<file path="config.mk">
export PLATFORM = asap7
export DESIGN_NAME = divided_signal_generator
export DESIGN_NICKNAME = d
export VERILOG_FILES = /design/src/rtl/divided_signal_generator.sv
export SDC_FILE = /design/constraint.sdc
export NUM_CORES = 1
export LEC_CHECK = 0
export BUFFER_PORTS_ARGS = -buffer_cell BUFx4_ASAP7_75t_R
export CAP_MARGIN = 10
export CORE_UTILIZATION = 47
export CORNER = TC
export DETAILED_ROUTE_END_ITERATION = 8
export PLACE_DENSITY = 0.74
export SLEW_MARGIN = 20
export SYNTH_ARGS = -nofsm -noshare
export SYNTH_HDL_FRONTEND = slang
export SYNTH_SLANG_ARGS = --single-unit
</file>
<file path="constraint.sdc">
# times in ps, capacitances in fF
create_clock -name clock -period 960 [get_ports clock]
set_input_delay 96 -clock clock [delete_from_list [all_inputs] [get_ports clock]]
set_output_delay 96 -clock clock [all_outputs]
set_load 0.5 [all_outputs]
</file>
<file path="src/rtl/divided_signal_generator.sv">
// Purpose : source of the divided-signal pipeline path; produces 1/2-rate and 1/4-rate
//           divided signals plus one-cycle pipe enables, with a start/stop handshake that
//           drains until both divided signals are low.
// Latency : start edge E0 -> first one_half toggle on edge E0+prescale_q+1; all outputs registered.
// Backpressure: none; stop is a request that completes after at most 4 ticks (busy tracks it).
// Ports:
//   clock, reset (sync, active-high) | start, stop, prescale (latched on start)
//   busy | signal_from_one_half + one_half_pipe_enable | signal_from_one_forth +
//   one_forth_pipe_enable | half_toggle_count (one_half toggles since start, wraps)
module divided_signal_generator #(
  parameter int PRESC_WIDTH      = 8,
  parameter int COUNT_WIDTH      = 16,
  parameter int ONE_FORTH_ENABLE = 1
) (
  input  logic                   clock,
  input  logic                   reset,
  input  logic                   start,
  input  logic                   stop,
  input  logic [PRESC_WIDTH-1:0] prescale,
  output logic                   busy,
  output logic                   signal_from_one_half,
  output logic                   one_half_pipe_enable,
  output logic                   signal_from_one_forth,
  output logic                   one_forth_pipe_enable,
  output logic [COUNT_WIDTH-1:0] half_toggle_count
);

  localparam bit FORTH_ON = (ONE_FORTH_ENABLE != 0);

  typedef enum logic [1:0] {IDLE, RUN, DRAIN} state_t;

  state_t                 state;
  logic [PRESC_WIDTH-1:0] presc_cnt;
  logic [PRESC_WIDTH-1:0] prescale_q;
  logic                   phase;      // 1 when the next tick also toggles one_forth

  logic tick;
  logic next_half;
  logic next_forth;
  logic signals_low;
  logic next_low;
  logic draining;

  always_comb begin
    tick        = (state != IDLE) && (presc_cnt == prescale_q);
    next_half   = ~signal_from_one_half;
    next_forth  = FORTH_ON && (phase ? ~signal_from_one_forth : signal_from_one_forth);
    signals_low = ~signal_from_one_half && ~(FORTH_ON && signal_from_one_forth);
    next_low    = ~next_half && ~next_forth;
    // A stop seen in RUN already counts as draining on that same edge, so a tick that
    // lands on the stop edge and brings both signals low finishes the drain immediately.
    draining    = (state == DRAIN) || ((state == RUN) && stop);
  end

  always_ff @(posedge clock) begin
    if (reset) begin
      state                 <= IDLE;
      busy                  <= 1'b0;
      presc_cnt             <= '0;
      prescale_q            <= '0;
      phase                 <= 1'b0;
      signal_from_one_half  <= 1'b0;
      one_half_pipe_enable  <= 1'b0;
      signal_from_one_forth <= 1'b0;
      one_forth_pipe_enable <= 1'b0;
      half_toggle_count     <= '0;
    end else begin
      case (state)
        IDLE: begin
          one_half_pipe_enable  <= 1'b0;
          one_forth_pipe_enable <= 1'b0;
          if (start) begin
            state             <= RUN;
            busy              <= 1'b1;
            prescale_q        <= prescale;
            presc_cnt         <= '0;
            phase             <= 1'b0;
            half_toggle_count <= '0;
          end
        end

        RUN, DRAIN: begin
          if ((state == RUN) && stop && signals_low) begin
            // Already low: stop cleanly without another tick.
            state                 <= IDLE;
            busy                  <= 1'b0;
            presc_cnt             <= '0;
            phase                 <= 1'b0;
            one_half_pipe_enable  <= 1'b0;
            one_forth_pipe_enable <= 1'b0;
          end else begin
            if (tick) begin
              presc_cnt             <= '0;
              signal_from_one_half  <= next_half;
              one_half_pipe_enable  <= 1'b1;
              signal_from_one_forth <= next_forth;
              one_forth_pipe_enable <= FORTH_ON && phase;
              half_toggle_count     <= half_toggle_count + COUNT_WIDTH'(1);
              phase                 <= ~phase;
            end else begin
              presc_cnt             <= presc_cnt + PRESC_WIDTH'(1);
              one_half_pipe_enable  <= 1'b0;
              one_forth_pipe_enable <= 1'b0;
            end

            if (draining && tick && next_low) begin
              state <= IDLE;
              busy  <= 1'b0;
            end else if (draining) begin
              state <= DRAIN;
            end
          end
        end

        default: begin
          state <= IDLE;
          busy  <= 1'b0;
        end
      endcase
    end
  end

endmodule

</file>
==> impl_results.md <==
* Synth unique cells at 32
* Max-slew headroom at 64.09%
* Lkg Pwr at 33.28 nW
* CP startpoint: half_toggle_count[1]$_SDFFE_PP0P_
* Final hold viol count at 0
* Num CTS Buffers at 5
* Die width at 10.07 microns
* DRT iter0 DRCs at 20
* CTS tree: done
* VDD IR max at ~0.66 mV
* Mapped Area at 30.57 sq um
* # diodes at 0
* Hold Path Origin: half_toggle_count[5]$_SDFFE_PP0P_
* Post-cts sizing count at 0
* Tmin final at 363.7 ps
* Fin nets at 284
* Hold WS at 53.64 ps
* Vias at 2,101
* Post-CTS Setup Inserts at 0
* Top FF cell, synth: DFFHQNx1
* Final TNS setup at 0 ps
* Layout Skew at 4.795 ps
* Initial core utilization at between 40 and 50%
* Main area contributors after synthesis: DFFHQNx1 38%, OAI21x1 6.5%, NAND2x1 5.4%
* Row cnt at 29
* WL M2 at between 200 and 250 microns
* Fraction of layout instances using a drive strength above 1 at 34.19%
* Synthesis-to-layout area growth at 15.93%
* Layout Cell Area excl Fill at ~35 sq um
* M4 wire length at 34 microns
* DP HPWL at 392.2 microns
* Routed WL per cell at 1.548 microns
* First-pass GRT wire length at 860 microns
* Cells after Synth at 242
* DRC viols at 0
* M3 WL post-DR at approximately 260 microns
* Clock tree buffer depth at 2
* Leading cell type in the layout, fill and taps excluded: DFFHQNx1
* Post-Syn Nets at 254
* Slowest cell on crit path: DFFHQNx1
* Hold-critical path depth at 1
* Crit start category: register
* GRT Total Usage at 6.534%
* Delay of the slowest critical-path stage at 76 ps
* Ys async rst share at 0%
* Worst r2r src: half_toggle_count[1]$_SDFFE_PP0P_
* Placed instance area at 34.80 sq um
* Worst-path clk slew at 35 ps
* Number of global-route vias before repair at roughly 2,000
* Drt total wl at 511 microns
* DR pass1 iterations at 3
* Hold Buf Count CTS at 0
* Max Freq at about 2700 MHz
* Worst-margin pin slew at about 110 ps
* Tot Pwr at approximately 95 uW
* Crit path required time at 999 ps
* GP Congestion at between 0.5 and 0.6
* Critical path class: reg -> reg
* IO Pins at 33
* CP most frequent cell: OR4x1
* Worst Hold End: half_toggle_count[5]$_SDFFE_PP0P_
* Worst-Skew Late Latency at 53 ps
* CTS Root Cell: BUFx2
* Die height at 10.07 microns
* Reg2Reg Depth at 6
* Most frequent cells in the layout: 40 x DFFHQNx1, 34 x INVx1, 32 x BUFx4
* RSZ-0062 raised after global routing: no
* Max Slew Vio Count at 0
* Num Clock Sinks at 40
* Leading area contributor after synthesis: DFFHQNx1
* Final setup violation count at 0
* Crit Reg-Reg Endpoint: half_toggle_count[15]$_SDFFE_PP0P_
* Antenna viol nets, final at 0
* Total number of yosys warnings at 1
* Crit share post-route at between 30% and 40%
* Hold WC Path Type: reg -> reg
* Post-Layout Cell Count at between 300 and 400
* Status: finished clean
* Pin count of the biggest net entering global routing at 16
* Crit path DAT at 403 ps
* Seq cells post-synth at 40
* Grt total ovfl at 0
* Register area share after synthesis at 38.15%
* Port Buffer Count at 32
* Via density at approximately 6.4
* Pwr per Cell Area at around 2700 nW/um^2
* Die ar. at 101.3 sq um
* Max Cap Viol at 0
* Crit path max fanout at 7
* Synth top area share at between 30% and 40%
* Syn_area_per_cell at 0.1263 sq um
* R2R setup slack at 596 ps
* Setup crit end kind: register
* # placed instances at 323
* H-Tree Depth at 2
* CP Cell Sequence: OR4x1, OR3x2, OR3x2, OR4x1, OR4x1, OAI21x1
* Core footprint at 62.58 sq um
-- per-stage QoR --
stage | utilization [%] | setup slack (ps)
floorplan | - | 619.1
finish | 56.64 | 596.3
global route | 56.64 | 587.8
CTS | 56.64 | 596.9
detailed placement | 55.62 | 601.2
global placement | 55.62 | 604.7
-- critical path: cells and delay by family, from the launching register on --
family	cells	cell delay [ps]
simple gates	5	262
compound gates	1	10
flops	1	76
-- where the power goes --
| part | total, mW | leakage, nW | switching (mW) | internal, mW |
|---|---|---|---|---|
| clock | 0.0259 | 0.716 | 0.0152 | 0.0107 |
| sequential | 0.0532 | 8.83 | 0.00199 | 0.0512 |
| combinational | 0.0158 | 23.7 | 0.00757 | 0.00823 |
| total | 0.0949 | 33.3 | 0.0247 | 0.0701 |
-- cells in the mapped netlist, types with 2 or more instances --
library cell	number
OAI21x1	17
OR4x2	2
OR3x2	2
OR2x2	13
DFFHQNx1	40
NAND2x1	19
AND2x2	7
AND3x1	11
AND4x1	3
INVx1	34
XNOR2x2	5
BUFx2	8
AO21x1	13
OA211x2	11
AOI22x1	2
OR5x1	2
NOR2x1	6
OA21x2	7
OR4x1	9
XOR2x2	3
AOI21x1	3
OR3x1	15
-- layout make-up --
class,count,area [sq um]
Tap cell,58,1.691
Inverter,34,1.487
Multi-Input combinational cell,159,16.69
Sequential cell,40,11.66
Fill cell,349,27.13
Timing Repair Buffer,32,3.266
Clock buffer,7,0.6415
-- sequential cells by signal (all words and copies together) (netlist names) --
register	flops
one_half_pipe_enable	1
state	2
signal_from_one_half	1
signal_from_one_forth	1
presc_cnt	8
one_forth_pipe_enable	1
busy	1
phase	1
prescale_q	8
half_toggle_count	16
-- worst max path at each step --
stage	end	slack, ps
2_1_floorplan	half_toggle_count[15]$_SDFFE_PP0P_	619
3_3_place_gp	half_toggle_count[15]$_SDFFE_PP0P_	605
3_5_place_dp	half_toggle_count[15]$_SDFFE_PP0P_	601
4_1_cts	half_toggle_count[15]$_SDFFE_PP0P_	597
5_1_grt	half_toggle_count[15]$_SDFFE_PP0P_	588
6_report	half_toggle_count[15]$_SDFFE_PP0P_	596
-- routing by layer --
layer  global-route usage [%]  up-vias  share of wire (%)
M7                          0        -                  0
M6                          0        0                  0
M5                      2.409        0                3.3
M4                      2.230       22                6.7
M3                      13.26       96                 50
M2                      13.86     1097                 40
M1                          -      886                  -
-- cells by family (layout without fill, tap and decap cells) --
group,after synthesis,count (layout),share of synthesized area (%)
AND/OR/NAND/NOR,91,91,27.42
AO/OA/AOI/OAI,59,59,22.41
buffers and inverters,43,73,7.248
flip-flops,40,40,38.15
XOR/XNOR,9,9,4.769
Power figures use the tool's default switching activity.
